==> config.mk <==
export PLATFORM = asap7
export DESIGN_NAME = mux_pipe_n
export DESIGN_NICKNAME = d
export VERILOG_FILES = /design/src/rtl/mux_pipe_n.sv
export SDC_FILE = /design/constraint.sdc
export NUM_CORES = 1
export LEC_CHECK = 0
export BUFFER_PORTS_ARGS = -buffer_cell BUFx2_ASAP7_75t_R
export CAP_MARGIN = 5
export CORE_ASPECT_RATIO = 1.25
export CORE_MARGIN = 0.75
export CORE_UTILIZATION = 54
export CORNER = BC
export CTS_BUF_LIST = BUFx8_ASAP7_75t_R
export DETAILED_ROUTE_END_ITERATION = 10
export GPL_ROUTABILITY_DRIVEN = 0
export PLACE_DENSITY_LB_ADDON = 0.05
export RECOVER_POWER = 25
export SYNTH_ARGS = -nofsm -noshare
export SYNTH_HDL_FRONTEND = slang
export SYNTH_SLANG_ARGS = --single-unit
==> constraint.sdc <==
# times in ps, capacitances in fF
create_clock -name clk -period 500 [get_ports clk]
set_input_delay 50 -clock clk [delete_from_list [all_inputs] [get_ports clk]]
set_output_delay 50 -clock clk [all_outputs]
set_load 5 [all_outputs]
==> src/rtl/mux_pipe_n.sv <==
// Registered N-way mux with valid/ready on every channel and a one-deep output register.
// Define MUX_PIPE_RR_EN for round-robin arbitration instead of the explicit sel input.
module mux_pipe_n #(
    parameter int WIDTH  = 16,
    parameter int NUM_IN = 4,
    parameter int SEL_W  = $clog2(NUM_IN)
) (
    input  logic                    clk,
    input  logic                    rst_n,
    input  logic [NUM_IN*WIDTH-1:0] in_data,
    input  logic [NUM_IN-1:0]       in_valid,
    output logic [NUM_IN-1:0]       in_ready,
    input  logic [SEL_W-1:0]        sel,
    output logic [WIDTH-1:0]        out_data,
    output logic [SEL_W-1:0]        out_sel,
    output logic                    out_valid,
    input  logic                    out_ready
);

    // Handshake: a word moves on a rising edge when valid && ready are both high;
    // ready never depends on the same channel's valid in fixed mode, and valid
    // never waits for ready on the output side.
    logic [WIDTH-1:0] words [NUM_IN];
    logic [SEL_W-1:0] chosen;
    logic             have_sel;
    logic             can_load;
    logic             load;
    logic [WIDTH-1:0] word;

    for (genvar g = 0; g < NUM_IN; g++) begin : g_unpack
        assign words[g] = in_data[g*WIDTH +: WIDTH];
    end

`ifdef MUX_PIPE_RR_EN
    logic [SEL_W-1:0] ptr;
    logic [SEL_W-1:0] rr_idx;
    wire              unused_sel = ^sel;

    // Scan offsets from high to low so the nearest valid channel after ptr wins.
    always_comb begin
        chosen   = '0;
        have_sel = 1'b0;
        rr_idx   = '0;
        for (int k = NUM_IN - 1; k >= 0; k--) begin
            rr_idx = SEL_W'((int'(ptr) + k) % NUM_IN);
            if (in_valid[rr_idx]) begin
                chosen   = rr_idx;
                have_sel = 1'b1;
            end
        end
    end

    always_ff @(posedge clk) begin
        if (!rst_n) begin
            ptr <= '0;
        end else if (load) begin
            ptr <= (int'(chosen) == NUM_IN - 1) ? '0 : chosen + 1'b1;
        end
    end
`else
    assign chosen   = sel;
    assign have_sel = int'(sel) < NUM_IN;
`endif

    assign can_load = !out_valid || out_ready;

    always_comb begin
        in_ready = '0;
        word     = '0;
        for (int i = 0; i < NUM_IN; i++) begin
            if (SEL_W'(i) == chosen) begin
                word        = words[i];
                in_ready[i] = rst_n && can_load && have_sel;
            end
        end
    end

    assign load = |(in_ready & in_valid);

    always_ff @(posedge clk) begin
        if (!rst_n) begin
            out_valid <= 1'b0;
            out_data  <= '0;
            out_sel   <= '0;
        end else if (load) begin
            out_valid <= 1'b1;
            out_data  <= word;
            out_sel   <= chosen;
        end else if (out_valid && out_ready) begin
            out_valid <= 1'b0;
        end
    end

endmodule

After elaboration in Yosys (flattened, before gate mapping)

Cells that the tools add are included.
W data, S select, Z words.

Reductions and logical operators: 7
Multiplexer cells: 10
Bitwise logic cells: 1
Equality and inequality tests: 3

Operators by type and width:

| operator             | count |
|---|---|
| $mux W16             | 4 |
| $mux W1              | 6 |
| $and A4 B4 Y4        | 1 |
| $eq A2 B2 Y1 const A | 2 |
| $reduce_or A4 Y1     | 1 |
| $eq A1 B2 Y1 const A | 1 |
| $logic_and A1 B1 Y1  | 2 |
| $logic_not A2 Y1     | 1 |
| $reduce_bool A2 Y1   | 1 |
| $logic_not A1 Y1     | 1 |
| $logic_or A1 B1 Y1   | 1 |

Register bits: 19
Input port bits: 73
Output and inout bits: 23

Longest topological paths before layout

Gate-level depths: netlist of run 1.

Word-level depth: 7
Gate-level depth with buffers: 7

Least setup slack after synthesis of run 1

Ideal clock, no wire load.

Kind: input port to output port
From: in out_ready
To: out in_ready[0]
Required time: 450.0 ps
Slack: 296.4 ps
Arrival time: 153.6 ps
Stages on the path: 5
Buffers on the path: 2
Cell sequence: OAI21x1 BUFx3 BUFx2 OR3x1 INVx1

Word-level cells in the longest chain between the ends: 3

RTL lines:

| element             | RTL line | RTL |
|---|---|---|
| from (decl)         | 17       | `input logic out_ready` |
| $logic_or A1 B1 Y1  | 65       | `assign can_load = !out_valid \|\| out_ready;` |
| $logic_and A1 B1 Y1 | 73       | `in_ready[i] = rst_n && can_load && have_sel;` |
| $mux W1             | 71       | `if (SEL_W'(i) == chosen) begin` |
| to (decl)           | 12       | `output logic [NUM_IN-1:0] in_ready,` |

Every way passes these cells.

Worst setup path in the final report of run 1

From: in rst_n
To: out in_ready[0]

Word-level cells in the longest chain between the ends: 2

RTL lines:

| element             | RTL line | RTL |
|---|---|---|
| from (decl)         | 9        | `input logic rst_n,` |
| $logic_and A1 B1 Y1 | 73       |  |
| $mux W1             | 71       |  |

Every way passes these cells.

==> results list, run 1 <==
- The initial utilization of the core area, before any placement, comes to 56.3%.
- After the last flow step, the layout net total stands at 395.
- Most frequent cells in the layout: BUFx2_ASAP7_75t_R, INVx1_ASAP7_75t_R, OA211x2_ASAP7_75t_R
- Summed over all cells, the static leakage comes to around 20 nW.
- Data on the critical path is required at its endpoint by 450 ps.
- Via Count: between 2000 and 2500
- Cell at the root of the clock tree: BUFx8_ASAP7_75t_R
- Total number of placement rows: 28
* Detailed Route WL: 493 microns
* Headroom to the max-slew limit: 51.6%
* Share of the yosys chip area belonging to registers: 21.0%
* Top_reg_cell synth: DFFHQNx1_ASAP7_75t_R
- Area share of the leading cell type in the synthesized netlist: about a fifth
- Relative to the synthesized area, the layout overhead comes to 27.0%.
- The critical path in this run is classified as primary input to output port.
- After detailed routing, the M4 layer carries roughly 53 microns of wire.
- Maximum clock rate: 3960 MHz
* Final Cycle Share: roughly 50%
* Number of standard cells after synthesis: 242
* DIE AREA: 72.3 sq um
- Count of routing violations after the opening detailed-route iteration: 37
* Setup WS pre-CTS: 248 ps
- In the final routing, the length of wire on M2 measures 187 microns.
- Cell area after technology mapping: 26.4 sq um
- GR M4 Demand/Resource: 3.60%
- Synthesized net count: 315
* Final global-route overflow total: 0
* CTS Buf Count: 3
- Summing the areas of all compound-gate instances in the mapped netlist gives 36.6% of the synthesized area.
- Entering global routing, the biggest net connects 68 pins.
* Count of pins over their slew limit: 0
* Post-synthesis cell type with the largest combined area: DFFHQNx1_ASAP7_75t_R
* Outcome: finished, final reports clean
* Total length of routed M3 wires: 216 microns
- Top-level I/O count: 96
* Critical path data arrival time: 202 ps
- The clock reaches the later pin of the worst-skew pair after 33 ps.
- After Yosys synthesis, and, or, nand and nor cells account for 25.3% of the synthesized area.
- Setup total negative slack on the finished layout was measured at 0 ps.
- The worst register-to-register path ends at out_sel[1].
- The tightest min-delay check is of the primary input to flop type.
- Dividing the detail-routed wire length by the instance count gives between 1 and 1.5 microns.
* Final hold slack: roughly 40 ps
- Combined global-route utilization of all metal layers: 8.44%
- Hold repair after CTS inserted 0 buffers.
- The worst-case IR drop observed on VDD is 1.67 mV.
* Setup ws final: around 250 ps
* Number of max-cap violations: 0
* Type of origin of the critical path: primary input
- Buffers added to address setup during post-CTS repair amount to 0.
- The number of global-route vias before repair is a little over 2000.
- By area, the combinational part of the netlist is dominated by compound AO/OA/AOI/OAI gates.
- In this run the horizontal extent of the chip is between 7 and 8 microns.
* Critical register-to-register path startpoint: out_valid
- The longest clock path from root to sink contains 2 buffers.
- Setup repair after global routing missed its margin: false
- Antenna cells: 0
- Post-synthesis share of cell area spent on xor and xnor gates: 0%
* Endpoint of the worst hold path: out_valid
- Counting every sink on the clock net gives 19.
* Layer carrying the most global-route usage: M2
- Origin of the worst min-delay path: out_ready
- Register clock-pin slew on the reported worst setup and hold paths: 11 ps
- # setup viols final: 0
* Max Fanout on Critical Path: 21
- Of the cells placed in the final design, the portion with a size suffix greater than 1 is 56.4%.
- Avg Inst Size Synth: 0.109 sq um
- Post-detailed-route DRC marker count: 0
- Endpoints failing hold: 0
* Filler instances: 292
* Die Ht: 9.32 microns
- Worst Hold Path Cells: 3
* Cell variety after synth: 18
- For this run, the number of Yosys warnings is 1.
- Worst setup EP type: output port
- Remaining antenna violation count after routing: 0
* Cells taking the most area after synthesis: DFFHQNx1_ASAP7_75t_R, OA211x2_ASAP7_75t_R, OA31x2_ASAP7_75t_R
- FF-to-FF setup slack: 290 ps
- Power spread over the standard cell area amounts to ~5900 nW/um^2.
- For this run, global-route usage on M2 was measured as about 18%.
- Global routing consumed, on the M3 layer, 15.0% of the routing resources.
- On the final layout, the worst clock skew is roughly 0.64 ps.
* Global-route wire length before repair: ~790 microns
* Detailed placement HPWL: 405 microns
- Seq cells post-synth: 19
- The region available for standard cell placement spans 46.9 sq um.
- TritonCTS built the clock tree.
- Vias/cell: 5.70
* Depth of the most critical reg-to-reg path: 3
- Share of synthesized flip-flops with an asynchronous set or reset: 0%
* Detailed-routing iteration count for the pre-antenna-repair pass: 3
- Most common cell after layout, fill and taps aside: BUFx2_ASAP7_75t_R
- CTS built an H-tree with a depth of 1.
* Shortest clock period the worst path allows after layout: ~250 ps
- Post-cts gate resize count: 0
* PortBufs: 95
- For the pin with the worst max-slew slack, the measured transition is 155 ps.
* Adder-cell area share of the yosys netlist: 0%
[synth_stat cells (3+ instances only)]
| cell type | number |
|---|---|
| AND3x1_ASAP7_75t_R | 3 |
| NAND2x1_ASAP7_75t_R | 34 |
| AND2x2_ASAP7_75t_R | 16 |
| INVx1_ASAP7_75t_R | 56 |
| NOR2x1_ASAP7_75t_R | 17 |
| DFFHQNx1_ASAP7_75t_R | 19 |
| AO21x1_ASAP7_75t_R | 6 |
| OA211x2_ASAP7_75t_R | 36 |
| AO21x2_ASAP7_75t_R | 10 |
| OA31x2_ASAP7_75t_R | 16 |
| BUFx2_ASAP7_75t_R | 12 |
| BUFx6f_ASAP7_75t_R | 7 |
| OA21x2_ASAP7_75t_R | 3 |
[cell type report]
| type | instances | area (sq um) | share of cell area, % |
|---|---|---|---|
| multi-input cells | 146 | 16.4 | 48.7 |
| repair buffers | 96 | 7.01 | 20.9 |
| flip-flops and latches | 19 | 5.54 | 16.5 |
| inverters | 56 | 2.45 | 7.30 |
| well taps | 56 | 1.63 | 4.87 |
| clock buffers | 3 | 0.525 | 1.56 |
| clock inverters | 1 | 0.0437 | 0.130 |
[metrics by stage]
step                      area, sq um  power (mW)  std cells  utilization (%)
after global routing             33.6       0.205        377             71.5
after detailed placement         33.0       0.155        373             70.3
final                            33.6       0.199        377             71.5
after floorplan                  26.4       0.135        242                -
after CTS                        33.6       0.200        377             71.5
after global placement           33.0       0.154        373             70.3
[worst max-delay path by stage]
stage,from,to,cells after the start
after global placement,rst_n,in_ready[0],5
after floorplan,out_ready,in_ready[0],5
after CTS,rst_n,in_ready[0],5
after detailed placement,rst_n,in_ready[0],5
final,rst_n,in_ready[0],5
after global routing,rst_n,in_ready[0],5
[routing by layer]
metal,up-vias,share of wire (%)
M4,49,11
M6,0,0
M5,0,7.3
M3,134,44
M7,-,0
M1,937,-
M2,1030,38
[cell families (layout without fill, tap and decap cells)]
kind of cell	after synthesis	in the layout
and+or+nand+nor	74	74
AOI/OAI and AO/OA	72	72
DFF	19	19
buffers and inverters	77	156
[state kept, by name (all words and copies together), names as in the netlist]
signal and cells:
out_sel 2, out_data 16, out_valid 1
[worst max-delay path: stages]
cell and delay, ps:
BUFx2_ASAP7_75t_R 29, OAI21x1_ASAP7_75t_R 62, OR3x1_ASAP7_75t_R 32, INVx1_ASAP7_75t_R 7, BUFx2_ASAP7_75t_R 19
[where the power goes]
group | internal, mW | switching [mW]
logic | 0.0409 | 0.0434
registers | 0.0666 | 0.00192
clock network | 0.0277 | 0.0185
No activity file was read; power rests on OpenSTA's default activity.
==> run 2, diff against run 1 <==
- CORE_UTILIZATION: 54 -> 50
- clock period: 500 -> 245 ps (I/O delays scaled with it)
==> run 2 against run 1 <==
Net effect:
- critical path depth shrank 1
- combinational power grew 110%
- count of clock-buffer cells in the layout is the same
- critical path type is now flop to output port
- critical endpoint unchanged
- highest routed layer unchanged
==> results list, run 2 (same netlist as run 1, synthesis figures left out) <==
- The pin count of the biggest net entering global routing is 39 (was 68).
- Biggest registers after layout: out_data (16), out_sel (2), out_valid (1) (unchanged).
- Initial Util: 52.1% (was 56.3%)
- The via count of the routed design was 2169 (was 2150).
- Global-route wire length before repair: 824 microns (was 794 microns)
- Cell at the root of the clock tree: BUFx8_ASAP7_75t_R (unchanged)
- Shortest clock period the worst path allows after layout: around 190 ps
* PD cells: 12000 nW/um^2 (was 5930 nW/um^2)
- The number of maximum-capacitance constraint violations was 0 (unchanged).
- Number of H-tree levels: 1 (unchanged)
* Count of pins over their slew limit: 0 (unchanged)
- Final Cycle Share: 76.2%
* Via count of the first global-routing pass: 2221 (was 2073)
* Endpoints failing hold: 0 (unchanged)
- The kind of start point of the critical path was a flop (was primary input).
- DIE AREA: 77.0 sq um (was 72.3 sq um)
* Final Net Count: 400 (was 395)
* Count of routing violations after the opening detailed-route iteration: 26 (was 37)
* Detailed-routing iteration count for the pre-antenna-repair pass: 2 (was 3)
- Maximum clock rate: between 5000 and 6000 MHz
- Outcome: finished, final reports clean (unchanged)
* Detailed Route WL: 501 microns (was 493 microns)
- Post-cts gate resize count: 0 (unchanged)
- Setup repair after global routing missed its margin: false (unchanged)
- The most common library cell in the layout ignoring fill and taps is BUFx2_ASAP7_75t_R (unchanged).
- The classification of the worst setup path is flop to output port (was primary input to output port).
- Maximum clock skew at final layout: 0.869 ps (was 0.639 ps)
* Remaining antenna violation count after routing: 0 (unchanged)
- P&R area growth vs syn: 28.9% (was 27.0%)
- Worst-skew pair later-pin latency: 33 ps (about the same)
* Top-level I/O count: 96 (unchanged)
- The standby leakage power is 20.6 nW (was 20.2 nW).
- The standard cell core area was 50.7 sq um (was 46.9 sq um).
- Maximum number of buffers from clock root to sink: 2 (unchanged)
* CTS Buf Count: 3 (unchanged)
- The overall track demand over capacity in global routing is 8.16% (was 8.44%).
- Critical Path Slowest Stage Cell: DFFHQNx1_ASAP7_75t_R (was OAI21x1_ASAP7_75t_R)
* PortBufs: 95 (unchanged)
* Register containing the most flip-flops in the final layout: out_data (unchanged)
* Path class of the lowest-slack min-delay path: primary input to flop (unchanged)
- The clock tree from TritonCTS is built (unchanged).
* Register clock-pin slew on the reported worst setup and hold paths: 11 ps (about the same)
- The total global routing overflow was 0 (unchanged).
- The layout filler cell count came to 309 (was 292).
- The critical path data required time was 221 ps (was 450 ps).
- Antenna cells: 0 (unchanged)
- Vias/cell: 5.65 (was 5.70)
- The number of clock sinks is 19 (unchanged).
- Final hold slack: 15.9 ps (was 40.9 ps)
- Die W: 8.00 microns (was 7.76 microns)
- The endpoint class of the critical path was an output port (unchanged).
- The final-report setup violation count is 0 (unchanged).
* Worst IR Drop VDD: 2.65 mV (was 1.67 mV)
* Number of buffers inserted for hold repair after clock tree synthesis: 0 (unchanged)
- Headroom to the max-slew limit: 74.1% (was 51.6%)
* Aggregate negative setup slack: 0 ps (unchanged)
- Avg WL per Cell: 1.30 microns (was 1.31 microns)
* Fraction of final layout cells sized beyond drive strength 1: 57.1% (was 56.4%)
- Measured slew at the worst slew-check pin: 82.9 ps (was 155 ps)
* Slowest stage delay, CP: 47 ps (was 62 ps)
* Total number of placement rows: 29 (was 28)
- Critical path data arrival time: 162 ps (was 202 ps)
- Die Ht: 9.63 microns (was 9.32 microns)
- The HPWL after detailed placement is 424 microns (was 405 microns).
- The largest fanout of any net on the critical path is 8 (was 21).
- The number of remaining DRC errors is 0 (unchanged).
* Most frequent cells in the layout: BUFx2_ASAP7_75t_R, INVx1_ASAP7_75t_R, OA211x2_ASAP7_75t_R (unchanged)
- Max FFs per register: 16 (unchanged)
- The buffer count from post-CTS setup fixing came to 0 (unchanged).
- Critical path, cell by cell: OAI21x1 > OR3x1 > INVx1 > BUFx2 (was BUFx2 > OAI21x1 > OR3x1 > INVx1 > BUFx2).
## run 2: cell count changes in the layout (fill, tap and decap cells not counted), sizes merged
| cell | delta |
|---|---|
| BUF | +5 |
## run 2: worst paths after layout
| kind | from | endpoint | slack (ps) | cells after the start |
|---|---|---|---|---|
| setup / recovery | out_valid | in_ready[0] | 58 | 4 |
| hold / removal | out_ready | out_valid | 16 | 3 |
| setup reg to reg | out_valid | out_sel[0] | 87 | 3 |
| hold reg to reg | out_sel[0] | out_sel[0] | 52 | 2 |
## run 2: stage by stage
| stage | util (%) | setup WS (ps) | power [mW] | std cells | area, sq um |
|---|---|---|---|---|---|
| finish | 67.1 | 58.2 | 0.408 | 384 | 34.1 |
| global route | 67.1 | 52.7 | 0.421 | 384 | 34.1 |
| CTS | 67.1 | 57.8 | 0.410 | 384 | 34.1 |
| detailed placement | 66.0 | 41.6 | 0.319 | 380 | 33.5 |
| global placement | 66.0 | 42.2 | 0.318 | 380 | 33.5 |
| floorplan | - | 68.9 | 0.276 | 242 | 26.4 |
## run 2: layout make-up
| type | count | area, sq um | share of cell area [%] |
|---|---|---|---|
| clock buffer | 3 | 0.525 | 1.54 |
| clock inverter | 1 | 0.0437 | 0.128 |
| inverter | 56 | 2.45 | 7.19 |
| multi-input combinational | 146 | 16.4 | 48.0 |
| sequential | 19 | 5.54 | 16.3 |
| tap | 58 | 1.69 | 4.97 |
| timing repair buffer | 101 | 7.45 | 21.9 |
## run 2: power by group
| part | internal, mW | switching (mW) |
|---|---|---|
| registers | 0.136 | 0.00397 |
| clock network | 0.0565 | 0.0376 |
| logic | 0.0852 | 0.0893 |
| total | 0.278 | 0.131 |
## run 2: worst max-delay path, delay by kind of cell (launching register included)
family | cells | cell delay (ps)
flops | 1 | 47
compound gates | 1 | 36
buf+inv | 2 | 24
simple gates | 1 | 20
## run 2: layer usage
metal  routed length (microns)  vias up  GRT usage (%)  part of all wire, %
M7                           0        -              0                    0
M6                           0        0              0                    0
M5                          38        0           4.44                  7.6
M4                          49       49           3.47                  9.8
M3                         209      120           14.9                   42
M2                         204     1053           17.3                   41
M1                           -      947              -                    -
